$ cat config.mk
export PLATFORM = asap7
export DESIGN_NAME = z80_bus_responder
export DESIGN_NICKNAME = d
export VERILOG_FILES = /design/src/rtl/z80_bus_pkg.sv /design/src/rtl/z80_cycle_decode.sv /design/src/rtl/z80_bus_responder.sv
export SDC_FILE = /design/constraint.sdc
export NUM_CORES = 1
export LEC_CHECK = 0
export ABC_AREA = 1
export BUFFER_PORTS_ARGS = -buffer_cell BUFx4_ASAP7_75t_R
export CELL_PAD_IN_SITES_DETAIL_PLACEMENT = 2
export CELL_PAD_IN_SITES_GLOBAL_PLACEMENT = 2
export CORE_AREA = 1 1 10.5 10.7
export CORNER = TC
export CTS_BUF_LIST = BUFx4_ASAP7_75t_R BUFx8_ASAP7_75t_R
export DETAILED_ROUTE_END_ITERATION = 8
export DIE_AREA = 0 0 11.5 11.7
export MAX_ROUTING_LAYER = M5
export PLACE_DENSITY_LB_ADDON = 0.1
export SLEW_MARGIN = 20
export SYNTH_ARGS = -nofsm -noshare
export SYNTH_HDL_FRONTEND = slang
export SYNTH_SLANG_ARGS = --single-unit
$ cat constraint.sdc
# times in ps, capacitances in fF
create_clock -name wb_clk_i -period 230 [get_ports wb_clk_i]
set_input_delay 0 -clock wb_clk_i [delete_from_list [all_inputs] [get_ports wb_clk_i]]
set_output_delay 0 -clock wb_clk_i [all_outputs]
set_load 2 [all_outputs]
$ cat src/rtl/z80_bus_pkg.sv
// Shared types and constants for the Z80 bus responder: FSM states,
// decoded machine-cycle types and the idle data-bus value.
package z80_bus_pkg;

  typedef enum logic [1:0] {
    ST_IDLE = 2'd0,
    ST_BUSY = 2'd1,
    ST_DONE = 2'd2
  } bus_state_e;

  typedef enum logic [2:0] {
    CYC_NONE = 3'd0,
    CYC_MRD  = 3'd1,
    CYC_MWR  = 3'd2,
    CYC_IORD = 3'd3,
    CYC_IOWR = 3'd4,
    CYC_INTA = 3'd5
  } cycle_e;

  localparam logic [7:0] BUS_IDLE_DATA = 8'hFF;

endpackage

$ cat src/rtl/z80_cycle_decode.sv
// Combinational Z80 strobe-to-cycle-type decoder; refresh cycles decode as NONE.
module z80_cycle_decode
  import z80_bus_pkg::*;
(
  input  logic   m1_n_i,
  input  logic   mreq_n_i,
  input  logic   iorq_n_i,
  input  logic   rd_n_i,
  input  logic   wr_n_i,
  input  logic   rfsh_n_i,
  output cycle_e cyc_o
);

  always_comb begin
    cyc_o = CYC_NONE;
    if (!mreq_n_i && rfsh_n_i && !rd_n_i) begin
      cyc_o = CYC_MRD;
    end else if (!mreq_n_i && rfsh_n_i && !wr_n_i) begin
      cyc_o = CYC_MWR;
    end else if (!iorq_n_i && !m1_n_i) begin
      cyc_o = CYC_INTA;
    end else if (!iorq_n_i && !rd_n_i) begin
      cyc_o = CYC_IORD;
    end else if (!iorq_n_i && !wr_n_i) begin
      cyc_o = CYC_IOWR;
    end else begin
      cyc_o = CYC_NONE;
    end
  end

endmodule

$ cat src/rtl/z80_bus_responder.sv
// Z80 bus responder: forwards memory cycles to a req/ack backing store with
// WAIT_n stretching and serves I/O and INTA cycles. Option: Z80_BUS_IO_PORT_EN.
module z80_bus_responder
  import z80_bus_pkg::*;
#(
  parameter int         ADDR_W       = 16,
  parameter logic [7:0] INT_VECTOR   = 8'hFF,
  parameter logic [7:0] IO_PORT_ADDR = 8'h00
) (
  input  logic              wb_clk_i,
  input  logic              wb_rst_i,
  input  logic [15:0]       z_addr,
  input  logic [7:0]        z_dout,
  input  logic              z_m1_n,
  input  logic              z_mreq_n,
  input  logic              z_iorq_n,
  input  logic              z_rd_n,
  input  logic              z_wr_n,
  input  logic              z_rfsh_n,
  output logic [7:0]        z_din,
  output logic              z_wait_n,
  output logic              z_int_n,
  output logic              z_nmi_n,
  output logic              z_busrq_n,
  output logic              mem_req,
  output logic              mem_we,
  output logic [ADDR_W-1:0] mem_addr,
  output logic [7:0]        mem_wdata,
  input  logic              mem_ack,
  input  logic [7:0]        mem_rdata,
`ifdef Z80_BUS_IO_PORT_EN
  input  logic [7:0]        gpio_in,
  output logic [7:0]        gpio_out,
`endif
  input  logic              irq
);

  cycle_e            cyc_s;
  bus_state_e        state_q, state_d;
  logic              req_q, req_d;
  logic              we_q, we_d;
  logic [ADDR_W-1:0] addr_q, addr_d;
  logic [7:0]        wdata_q, wdata_d;
  logic [7:0]        rdata_q, rdata_d;
  logic              wait_n_q, wait_n_d;
  logic              int_n_q;
  logic [7:0]        gpio_q, gpio_d;
  logic              port_hit_s;

  z80_cycle_decode u_decode (
    .m1_n_i   (z_m1_n),
    .mreq_n_i (z_mreq_n),
    .iorq_n_i (z_iorq_n),
    .rd_n_i   (z_rd_n),
    .wr_n_i   (z_wr_n),
    .rfsh_n_i (z_rfsh_n),
    .cyc_o    (cyc_s)
  );

`ifdef Z80_BUS_IO_PORT_EN
  assign port_hit_s = (z_addr[7:0] == IO_PORT_ADDR);
  assign gpio_out   = gpio_q;
`else
  // Without the port every I/O access misses; the comparison is kept inert.
  logic unused_io_s;
  assign unused_io_s = ^IO_PORT_ADDR;
  assign port_hit_s  = 1'b0;
`endif

  always_ff @(posedge wb_clk_i) begin
    if (wb_rst_i) begin
      state_q  <= ST_IDLE;
      req_q    <= 1'b0;
      we_q     <= 1'b0;
      addr_q   <= '0;
      wdata_q  <= 8'h00;
      rdata_q  <= BUS_IDLE_DATA;
      wait_n_q <= 1'b1;
      int_n_q  <= 1'b1;
      gpio_q   <= 8'h00;
    end else begin
      state_q  <= state_d;
      req_q    <= req_d;
      we_q     <= we_d;
      addr_q   <= addr_d;
      wdata_q  <= wdata_d;
      rdata_q  <= rdata_d;
      wait_n_q <= wait_n_d;
      int_n_q  <= ~irq;
      gpio_q   <= gpio_d;
    end
  end

  always_comb begin
    state_d  = state_q;
    req_d    = req_q;
    we_d     = we_q;
    addr_d   = addr_q;
    wdata_d  = wdata_q;
    rdata_d  = rdata_q;
    wait_n_d = wait_n_q;
    gpio_d   = gpio_q;
    case (state_q)
      ST_IDLE: begin
        case (cyc_s)
          CYC_MRD, CYC_MWR: begin
            addr_d   = z_addr[ADDR_W-1:0];
            wdata_d  = z_dout;
            we_d     = (cyc_s == CYC_MWR);
            req_d    = 1'b1;
            wait_n_d = 1'b0;
            state_d  = ST_BUSY;
          end
          CYC_INTA: begin
            rdata_d = INT_VECTOR;
            state_d = ST_DONE;
          end
          CYC_IORD: begin
`ifdef Z80_BUS_IO_PORT_EN
            rdata_d = port_hit_s ? gpio_in : BUS_IDLE_DATA;
`else
            rdata_d = BUS_IDLE_DATA;
`endif
            state_d = ST_DONE;
          end
          CYC_IOWR: begin
            if (port_hit_s) begin
              gpio_d = z_dout;
            end else begin
              gpio_d = gpio_q;
            end
            state_d = ST_DONE;
          end
          default: state_d = ST_IDLE;
        endcase
      end
      // The request is held until ack even if the core abandons the cycle.
      ST_BUSY: begin
        if (mem_ack) begin
          req_d    = 1'b0;
          wait_n_d = 1'b1;
          if (!we_q) begin
            rdata_d = mem_rdata;
          end else begin
            rdata_d = rdata_q;
          end
          state_d = ST_DONE;
        end else begin
          state_d = ST_BUSY;
        end
      end
      ST_DONE: begin
        if (z_mreq_n && z_iorq_n) begin
          state_d = ST_IDLE;
        end else begin
          state_d = ST_DONE;
        end
      end
      default: state_d = ST_IDLE;
    endcase
  end

  assign z_din     = (!z_rd_n || (!z_iorq_n && !z_m1_n)) ? rdata_q : BUS_IDLE_DATA;
  assign z_wait_n  = wait_n_q;
  assign z_int_n   = int_n_q;
  assign z_nmi_n   = 1'b1;
  assign z_busrq_n = 1'b1;
  assign mem_req   = req_q;
  assign mem_we    = we_q;
  assign mem_addr  = addr_q;
  assign mem_wdata = wdata_q;

endmodule

==> After elaboration in Yosys (flattened, before gate mapping) <==
Cells that the tools add are included.
{ "word_totals": {"regBits": 38, "elab_cells": 61} }
{ "classes": {"eq_ne": 11, "muxes": 20, "n_bitwise": 1, "n_reduce_logical": 21} }
{ "op_table": {"columns": ["cell", "n"], "rows": [
  ["$mux W8", 4],
  ["$pmux W8 S2", 1],
  ["$mux W3", 5],
  ["$logic_and A1 B1 Y1", 7],
  ["$eq A3 B2 Y1 const B", 2],
  ["$eq A3 B3 Y1 const B", 2],
  ["$ne A2 B2 Y1 const B", 3],
  ["$pmux W2 S3", 1],
  ["$logic_not A1 Y1", 5],
  ["$mux W1", 4],
  ["$mux W2", 2],
  ["$pmux W1 S2", 2],
  ["$pmux W2 S2", 1],
  ["$reduce_and A4 Y1", 1],
  ["$reduce_or A2 Y1", 2],
  ["$eq A3 B1 Y1 const B", 1],
  ["$reduce_and A3 Y1", 1],
  ["$reduce_or A3 Y1", 1],
  ["$eq A2 B1 Y1 const B", 1],
  ["$eq A2 B2 Y1 const B", 1],
  ["$logic_not A2 Y1", 1],
  ["$ne A2 B1 Y1 const B", 1],
  ["$reduce_and A2 Y1", 1],
  ["$reduce_bool A2 Y1", 1],
  ["other kinds (2)", 2]
]} }

==> Depth between registers and ports, before layout <==
Gate-level depths: netlist of the first run.
{ "depth": {"ltp_word": 11, "depth_mapped": 8} }

==> Hierarchy <==
Synthesis of the first run repeated with hierarchy kept, for this count alone.
{ "unflattened": {"hier_cells": 227, "hier_area_um2": 28.985} }
{ "by_module_without_submodules": {"columns": ["module", "n_inst", "cells_each", "area_each_um2"], "rows": [
  ["z80_bus_responder", 1, 208, 27.090],
  ["z80_cycle_decode", 1, 19, 1.895]
]} }

==> Worst setup path after synthesis of the first run <==
Ideal clock, no wire load.
{ "synth_timing": {"path_kind": "register -> register", "from": "register state_q[1]", "to": "register wdata_q[0], in the netlist mem_wdata[0]", "setup_time_ps": 20.8, "arrival_ps": 187.9, "slack_ps": 21.3, "path_stages_with_launch": 8, "n_path_buf": 1, "period_less_slack_ps": 208.7, "path_cell_list": "DFFHQNx1 -> AND2x4 -> INVx2 -> NOR2x2 -> INVx5 -> BUFx12f -> OAI21x1 -> AOI21x1"} }
{ "synth_between": {"elab_chain_len": 2} }
{ "synth_lines": {"columns": ["item", "line_no", "source"], "rows": [
  ["start, declared", "z80_bus_responder.sv:39", "bus_state_e state_q, state_d;"],
  ["start signal, assigned", "z80_bus_responder.sv:82", "state_q <= state_d;"],
  ["$logic_not A2 Y1", "z80_bus_responder.sv:103", "case (state_q)"],
  ["$reduce_and A2 Y1 (no line)", null, null],
  ["end signal, assigned", "z80_bus_responder.sv:86", "wdata_q <= wdata_d;"],
  ["end, declared", "z80_bus_responder.sv:43", "logic [7:0] wdata_q, wdata_d;"]
]} }
No other way between the ends.
A chain may end at the register's enable or synchronous reset.

==> Worst setup path in the final report of the first run <==
{ "layout_timing": {"from": "register state_q[1]", "to": "register addr_q[12], in the netlist mem_addr[12]"} }
{ "layout_between": {"elab_chain_len": 2} }
{ "layout_lines": {"columns": ["item", "line_no", "source"], "rows": [
  ["$logic_not A2 Y1", "z80_bus_responder.sv:103", null],
  ["$reduce_and A2 Y1 (no line)", null, null],
  ["end signal, assigned", "z80_bus_responder.sv:85", "addr_q <= addr_d;"],
  ["end, declared", "z80_bus_responder.sv:42", "logic [ADDR_W-1:0] addr_q, addr_d;"]
]} }
No other way between the ends.

==> impl_metrics.toml, run 1 <==
[status]
status = "completed"

[floorplan]
fp-row-count = 35
io-pin-count = 80
die_w_microns = 11.5
design.die.area_sq_um = 135
core-area_sq_um = 89.3
die_h_microns = 11.7
initial_utilization_pct = 31.6

[sta]
slew_violations = 0
finClkSkew_ps = 3.18
max_slew_margin_pct = 70.2
fin_tns_setup_ps = 0
fin_crit_sh_pct = 95.7
setup_viol = 0
max_freq_mhz = 4540
timing.hold.ws_ps = 0.602
rsz0062_at_grt = "false"
fin_ws_ps = 9.96
tightest_slew_ps = 95.3
hold_violations = 0
min_period_ps = 220

[global_route]
grt_max_degree = 28
grt.total_usage_pct = 8.23
grt_pass1_vias = 2418
gr-total-overflow = 0
grt_pass1_wl_mm = 1.10

[logic_synthesis]
synth_area_sq_um = 28.2
ys_seq_elements = 38
ys_seq_area_share_pct = 39.2
synth_cells = 220
synth_top_area_cell = "DFFHQNx1"
syn_avg_cell_area_sq_um = 0.128
yosysWarnings = 1
yosysUniqueCellTypes = 25
yosysTopAreaCellShare_pct = 39.2
synthFlopType = "DFFHQNx1"
async_reset_ff_share_pct = 0
synth_area_leaders = "DFFHQNx1, AOI21x1, OAI21x1, NAND2x1, INVx1"
synth_commonest_cells = "INVx1, DFFHQNx1, AOI21x1"
yosysMostFrequentCell = "INVx1"

[cts]
cts_root_buffer = "BUFx4"
clock_latency_ps = 55
cts_tree = "built"
cts_buffers = 5
h-tree-depth = 2
clk_pin_slew_ps = 23
numClockSinks = 38
cts_resized = 0
cts_max_path_buffers = 2

[detailed_routing]
dr.pass1.iters = 2
ant_nets = 0
m3_length_microns = 339
wl_microns = 693
drc = 0
post_drt_wl_per_cell_microns = 1.55
vias = 2280
highest_layer = "M5"
wl_m4_microns = 43
wl_m2_microns = 265
drt_iter0_drc = 20
avgViaCountPerCell = 5.09

[min_path]
hp-class = "in2reg"
hp-start = "mem_rdata[2]"

[placed_design]
dpl.hpwl_microns = 483
io_buffers = 77
dp_slack_ps = 4.22
place.gp.congestion = 0.498

[setup_path]
cpPeakStageDelay_ps = 64
cpMaxStageDelayCell = "DFFHQNx1"
path_cells = "AND2x4, INVx2, NOR2x2, INVx5, BUFx6f, OAI21x1, AOI21x1"
worst-path-buf-inv = 3
crit_arrival_ps = 263
r2r-start = "state_q[1]$_SDFF_PP0_"
cp_max_fo = 10
critical_path_class = "reg2reg"
required_ps = 273
crit_path_start_kind = "flop"
crit_start = "state_q[1]$_SDFF_PP0_"
end_kind = "flop"
cp_top_family = "flip-flops"

[pwr]
power_mw = 0.525
irDropWorstVdd_mv = 3.26
pwr_density_cell_mw_per_mm2 = 11900
leakage_nw = 41.0

[final_layout]
area_growth_pct = 55.7
n_antenna_cell = 0
drive_gt1_share_pct = 49.2
fin_nets = 419

[job]
cap_viol_max_count = 0
==> where the power goes <==
part	leakage [nW]	total, mW	switching [mW]	internal, mW
clock network	0.989	0.125	0.0677	0.0574
registers	8.46	0.230	0.0119	0.218
logic	31.6	0.169	0.0803	0.0891
==> timing repair <==
action | in CTS | in global routing
setup buffers | 0 | 10
setup endpoints to repair | 0 | 20
hold buffers | 66 | 1
hold endpoints to repair | 37 | 1
==> sequential cells by signal (all words and copies together), names as in the netlist <==
| register | count |
|---|---|
| mem_req | 1 |
| state_q | 2 |
| z_int_n | 1 |
| z_wait_n | 1 |
| rdata_q | 8 |
| mem_we | 1 |
| mem_addr | 16 |
| mem_wdata | 8 |
==> worst min-delay path, delay by kind of cell <==
kind	cells	cell delay [ps]
AND/OR/NAND/NOR	2	38
buffers and inverters	1	22
AO/OA/AOI/OAI	1	11
==> final timing paths <==
path / end / slack [ps] / cells past startpoint
worst max register to register: mem_addr[12]$_SDFFE_PP0P_ / 10 / 7
worst max-delay path: mem_addr[12]$_SDFFE_PP0P_ / 10 / 7
worst min-delay path: rdata_q[2]$_SDFFE_PP1P_ / 0.6 / 4
worst min register to register: mem_addr[3]$_SDFFE_PP0P_ / 52 / 1
==> layout by cell type, fill, tap and decap left out, types with 2 or more instances in the layout <==
master and count:
NOR2x2 4, NAND2x2 3, INVx3 2, NOR2x1 2, AND2x4 2, OAI21x1 26
AO21x1 4, DFFHQNx1 38, BUFx6f 4, NAND2x1 31, INVx2 2, BUFx3 14
BUFx2 67, OR3x1 9, NAND3x1 2, INVx1 41, AOI21x1 36, BUFx4 82
TIEHIx1 2, AND2x2 2
==> cells by family (layout without fill, tap and decap cells) <==
logic type	count (synthesis)	count (layout)	synth area share (%)
simple gates	56	56	19.8
flops	38	38	39.2
compound gates	67	67	27.2
other cells	1	2	0.155
buf+inv	58	215	13.6
==> cell type report <==
class,count,area (sq um)
Multi-Input combinational cell,123,13.3
Clock buffer,6,0.685
Tap cell,70,2.04
Fill cell,637,45.3
Inverter,45,2.10
Timing Repair Buffer,162,14.6
Clock inverter,2,0.146
Tie cell,2,0.0875
Sequential cell,38,11.1
==> per-stage QoR <==
| stage | cell area [sq um] | std cells | util [%] |
|---|---|---|---|
| 3_5_place_dp | 37.4 | 363 | 41.8 |
| 5_1_grt | 44.0 | 448 | 49.2 |
| 2_1_floorplan | 28.3 | 221 | - |
| 3_3_place_gp | 37.4 | 363 | 41.8 |
| 4_1_cts | 43.0 | 437 | 48.2 |
| 6_report | 44.0 | 448 | 49.2 |
==> metal layers <==
layer,vias to the layer above,GRT usage [%]
M7,-,-
M6,0,-
M5,0,2.45
M4,48,2.29
M3,93,13.5
M2,1147,12.5
M1,992,-
No activity file was read; power rests on OpenSTA's default activity.
==> run 2, diff against run 1 <==
Settings changed: REMOVE_ABC_BUFFERS set to 1.
==> run 2 against run 1 <==
Against the previous run: worst hold slack is essentially flat; clock skew decreased by 0.85 ps; critical path depth grew 1; combinational power fell by 5%; clock power is essentially flat; highest routed layer unchanged; first-iteration DRC count shrank 5.0%; largest cell class unchanged; final cell count is 2.7% lower; total power is 1.3% lower; sequential share of layout area is 0.63 points higher; count of clock-buffer cells in the layout grew 1.
==> impl_metrics.toml, run 2 (synthesized netlist as in run 1, its figures left out) <==
[status]
status = "completed"

[sta]
fin_tns_setup_ps = 0
finClkSkew_ps = 2.33
max_slew_margin_pct = 70.0
min_period_ps = 219
tightest_slew_ps = 95.8
fin_crit_sh_pct = 95.0
rsz0062_at_grt = "false"
setup_viol = 0
hold_violations = 0
max_freq_mhz = 4570
slew_violations = 0

[pwr]
pwr_density_cell_mw_per_mm2 = 12100
power_mw = 0.518
irDropWorstVdd_mv = 2.87
leakage_nw = 39.3

[min_path]
hp-start = "mem_rdata[3]"
hold_depth = 4
hp-class = "in2reg"
whs_endpoint = "rdata_q[3]$_SDFFE_PP1P_"

[cts]
clock_latency_ps = 55
numClockSinks = 38
clk_pin_slew_ps = 23
cts_root_buffer = "BUFx4"
cts_max_path_buffers = 2
h-tree-depth = 2
cts_buffers = 5
cts_resized = 0
cts_tree = "built"

[floorplan]
die_w_microns = 11.5
design.die.area_sq_um = 135
io-pin-count = 80
die_h_microns = 11.7
initial_utilization_pct = 31.6
core-area_sq_um = 89.3
fp-row-count = 35

[detailed_routing]
drt_iter0_drc = 19
dr.pass1.iters = 2
ant_nets = 0
m3_length_microns = 324
drc = 0
wl_m2_microns = 260
wl_m4_microns = 51
avgViaCountPerCell = 5.22
vias = 2276
wl_microns = 688
post_drt_wl_per_cell_microns = 1.58

[placed_design]
place.gp.congestion = 0.530
dpl.hpwl_microns = 474
dpl.cell_count = 362
place_area_sq_um = 37.2
io_buffers = 77

[setup_path]
crit_path_start_kind = "flop"
crit_arrival_ps = 262
end_kind = "flop"
critical_path_class = "reg2reg"
r2r-start = "state_q[1]$_SDFF_PP0_"
cp_max_fo = 8
required_ps = 274
r2r-end = "rdata_q[0]$_SDFFE_PP1P_"
r2r_cells = 8
r2r_setup_slack_ps = 11

[final_layout]
multiInputGateArea_sq_um = 13.3
final_area_sq_um = 42.9
fin_nets = 407
final_cells = 436
drive_gt1_share_pct = 47.5
final_common_cell = "BUFx4"
seqCellArea_sq_um = 11.1
most-common-layout-cells = "BUFx4, BUFx2, INVx1"
n_antenna_cell = 0
largest_register_ffs = 16
area_growth_pct = 51.9
fill_cells = 638

[job]
cap_viol_max_count = 0

[global_route]
grt_pass1_vias = 2550
gr-total-overflow = 0
grt.total_usage_pct = 8.59
grt_pass1_wl_mm = 1.15
grt_max_degree = 28
## run 2: through the flow
| step | setup slack, ps | utilization (%) | hold WS, ps |
|---|---|---|---|
| after detailed placement | 8.15 | 41.7 | 18.7 |
| after floorplan | -20.6 | - | -3.92 |
| after global placement | 12.3 | 41.7 | 18.3 |
| after CTS | 9.20 | 47.9 | 0.0236 |
| after global routing | 0.0271 | 48.0 | 0.315 |
| final | 11.4 | 48.0 | 0.596 |
## run 2: worst max-delay path by stage
stage                     cells past startpoint  slack, ps                   from                  endpoint
after floorplan                               6        -21  state_q[0]$_SDFF_PP0_  mem_addr[0]$_SDFFE_PP0P_
after global placement                        8         12  state_q[1]$_SDFF_PP0_   rdata_q[1]$_SDFFE_PP1P_
after detailed placement                      8          8  state_q[1]$_SDFF_PP0_   rdata_q[4]$_SDFFE_PP1P_
after CTS                                     8          9  state_q[1]$_SDFF_PP0_   rdata_q[0]$_SDFFE_PP1P_
after global routing                          8       0.03  state_q[1]$_SDFF_PP0_   rdata_q[7]$_SDFFE_PP1P_
final                                         8         11  state_q[1]$_SDFF_PP0_   rdata_q[0]$_SDFFE_PP1P_
## run 2: layer usage
metal | up-vias | GRT usage (%) | share of wire (%)
M7 | - | - | 0
M6 | 0 | - | 0
M5 | 0 | 2.79 | 7.6
M4 | 55 | 2.38 | 7.4
M3 | 99 | 13.9 | 47
M2 | 1154 | 13.1 | 38
M1 | 968 | - | -
## run 2: layout make-up
| type | count | area share (%) |
|---|---|---|
| tie | 2 | 0.204 |
| timing repair buffer | 150 | 31.4 |
| inverter | 45 | 4.89 |
| clock inverter | 1 | 0.136 |
| sequential | 38 | 25.8 |
| clock buffer | 7 | 1.84 |
| tap | 70 | 4.76 |
| multi-input combinational | 123 | 30.9 |
## run 2: critical path, cell delays in order, from the launching register on
cell      delay (ps)
DFFHQNx1          62
BUFx3             26
NAND2x1           14
NOR2x1            16
NAND2x2           15
INVx1             14
NOR2x2            28
NAND2x1           16
NAND2x1           15
## run 2: power breakdown
| part | internal (mW) | switching (mW) | total [mW] |
|---|---|---|---|
| Combinational | 0.0822 | 0.0785 | 0.161 |
| Clock | 0.0626 | 0.0646 | 0.127 |
| Sequential | 0.219 | 0.0117 | 0.230 |
| Total | 0.363 | 0.155 | 0.518 |
## run 2: repair_timing
item,in CTS,in global routing
hold buffers,64,1
endpoints found under the hold margin,37,1
setup buffers,0,1
endpoints found under the setup margin,0,2
==> run 3, diff against run 2 <==
Settings changed: ABC_AREA 1 to 0, CORE_AREA 1 1 10.5 10.7 to 1 1 10.1 10.3, DIE_AREA 0 0 11.5 11.7 to 0 0 11.1 11.3, TNS_END_PERCENT set to 20.
==> run 3 against run 2 <==
Against the previous run: worst setup slack worse by 7.6 ps; synthesized area down 12%; synthesized cell count shrank 14%; critical path depth down 3; total power down 12%; global-route usage up 0.68 points; via count down 2.2%; die area shrank 6.8%; critical endpoint is now mem_addr[7]$_SDFFE_PP0P_; largest power group unchanged; highest routed layer unchanged.
==> impl_metrics.toml, run 3 <==
[status]
status = "completed"

[setup_path]
crit_start = "state_q[1]$_SDFF_PP0_"
crit_top_cell = "NAND2x1"
cpPeakStageDelay_ps = 67
path_cells = "NAND2x1, OR4x2, BUFx10, NAND2x1, OA211x2"
r2r-end = "mem_addr[7]$_SDFFE_PP0P_"
cpMaxStageDelayCell = "DFFHQNx1"
crit_path_start_kind = "flop"
end_kind = "flop"
r2r-start = "state_q[1]$_SDFF_PP0_"
crit_arrival_ps = 272
required_ps = 276
r2r_setup_slack_ps = 4
cp_max_fo = 12
r2r_cells = 5
critical_path_class = "reg2reg"

[cts]
cts_buffers = 5
cts_root_buffer = "BUFx4"
h-tree-depth = 2
cts_max_path_buffers = 2
clk_pin_slew_ps = 25
cts_tree = "built"
clock_latency_ps = 57
numClockSinks = 38

[detailed_routing]
avgViaCountPerCell = 5.32
post_drt_wl_per_cell_microns = 1.70
drc = 0
ant_nets = 0
vias = 2225
dr.pass1.iters = 3
drt_iter0_drc = 34
wl_microns = 709

[job]
cap_viol_max_count = 0

[logic_synthesis]
synth_area_leaders = "DFFHQNx1, OA211x2, NAND2x1, INVx1, OAI21x1"
syn_avg_cell_area_sq_um = 0.132
synth_cells = 189
synth_top_area_cell = "DFFHQNx1"
yosysMostFrequentCell = "DFFHQNx1"
synthFlopType = "DFFHQNx1"
yosysUniqueCellTypes = 21
yosysTopAreaCellShare_pct = 44.4
async_reset_ff_share_pct = 0
synth_commonest_cells = "DFFHQNx1, NAND2x1, OA211x2"
ys_seq_elements = 38
yosysWarnings = 1
synth_area_sq_um = 24.9
ys_seq_area_share_pct = 44.4

[global_route]
gr-total-overflow = 0
grtUsagem4_pct = 3.26
grt_pass1_vias = 2451
grt_pass1_wl_mm = 1.12
grt_max_degree = 25
grtUsagem3_pct = 15.1
m2_usage_pct = 13.6
busiest_layer = "M3"
grt.total_usage_pct = 9.27

[floorplan]
design.die.area_sq_um = 125
core-area_sq_um = 83.3
fp-row-count = 34
io-pin-count = 80
initial_utilization_pct = 29.9
die_h_microns = 11.3
die_w_microns = 11.1

[final_layout]
final_cells = 418
n_antenna_cell = 0
fin_nets = 391
most-common-layout-cells = "BUFx4, BUFx2, DFFHQNx1"
final_common_cell = "BUFx4"
largest_register_ffs = 16
fill_cells = 591
area_growth_pct = 63.5
drive_gt1_share_pct = 60.9
final_area_sq_um = 40.8
utilization_pct = 48.9

[pwr]
pwr-share-clk_pct = 26.1
irDropWorstVdd_mv = 2.99
pwr_density_cell_mw_per_mm2 = 11200
p_int_mw = 0.329
p_seq_share_pct = 47.6
combPwrFrac_pct = 26.3
switching_share_pct = 28.2
power_mw = 0.459
switching_power_mw = 0.129
leakage_nw = 40.3

[sta]
min_period_ps = 226
max_freq_mhz = 4420
slew_violations = 0
finClkSkew_ps = 3.38
fin_ws_ps = 3.86
rsz0062_at_grt = "true"
fin_crit_sh_pct = 98.3
setup_viol = 0
hold_violations = 0
max_slew_margin_pct = 71.5
timing.hold.ws_ps = 2.28
fin_tns_setup_ps = 0
tightest_slew_ps = 91.3

[min_path]
hp-class = "in2reg"
whs_endpoint = "z_int_n$_SDFF_PP1_"
hp-start = "irq"
hold_depth = 5

[placed_design]
io_buffers = 77
place_area_sq_um = 34.2
dpl.hpwl_microns = 459
dp_slack_ps = -9.83
place.gp.congestion = 0.506
dpl.cell_count = 332
## run 3: cell count changes in the layout (fill, tap and decap cells not counted), sizes merged, moves of 8 or more
| cell | change |
|---|---|
| INV | -9 |
| OA211 | +35 |
| BUF | +12 |
| OAI21 | -15 |
| AOI21 | -35 |
| OR3 | -8 |
## run 3: cell families after synthesis
group | Yosys count | synth area share (%)
AO/OA/AOI/OAI | 54 | 25.4
AND/OR/NAND/NOR | 50 | 17.7
buffers and inverters | 46 | 12.3
flip-flops | 38 | 44.4
other | 1 | 0.175
## run 3: final cells by class
cell class                 instances  area (sq um)  share of cell area, %
multi-input combinational        104          10.8                   26.4
tie                                2        0.0875                  0.215
sequential                        38          11.1                   27.2
clock buffer                       5         0.510                   1.25
clock inverter                     3         0.248                  0.608
inverter                          34          1.50                   3.68
tap                               68          1.98                   4.86
timing repair buffer             164          14.6                   35.8
## run 3: routing by layer
| layer | part of all wire [%] | vias up | wire [microns] |
|---|---|---|---|
| M1 | - | 934 | - |
| M2 | 38 | 1139 | 268 |
| M3 | 49 | 111 | 346 |
| M4 | 7.8 | 41 | 55 |
| M5 | 5.5 | 0 | 39 |
| M6 | 0 | 0 | 0 |
| M7 | 0 | - | 0 |
## run 3: power by group through the flow
| stage | clock (mW) | sequential, mW | combinational [mW] |
|---|---|---|---|
| floorplan | 0 | 0.226 | 0.0495 |
| global placement | 0 | 0.227 | 0.0955 |
| detailed placement | 0 | 0.227 | 0.0960 |
| CTS | 0.123 | 0.218 | 0.119 |
| global route | 0.129 | 0.219 | 0.127 |
| finish | 0.120 | 0.218 | 0.121 |
## run 3: worst max-delay path by stage
stage / endpoint / cells past startpoint
2_1_floorplan: state_q[0]$_SDFF_PP0_ / 4
3_3_place_gp: mem_addr[12]$_SDFFE_PP0P_ / 5
3_5_place_dp: mem_addr[13]$_SDFFE_PP0P_ / 5
4_1_cts: mem_addr[11]$_SDFFE_PP0P_ / 5
5_1_grt: mem_addr[7]$_SDFFE_PP0P_ / 5
6_report: mem_addr[7]$_SDFFE_PP0P_ / 5
## run 3: repair_timing
item | CTS | global route
hold buffers | 75 | 0
hold endpoints to repair | 38 | 0
setup endpoints to repair | 19 | 25
resized for setup | 0 | 3
pin swaps | 0 | 2
setup buffers | 2 | 0
cloned | 0 | 1
## run 3: worst max-delay path, delay by kind of cell (launching register included)
kind	cells	cell delay (ps)
AOI/OAI and AO/OA	1	28
buffers and inverters	1	34
DFF	1	67
and+or+nand+nor	3	82
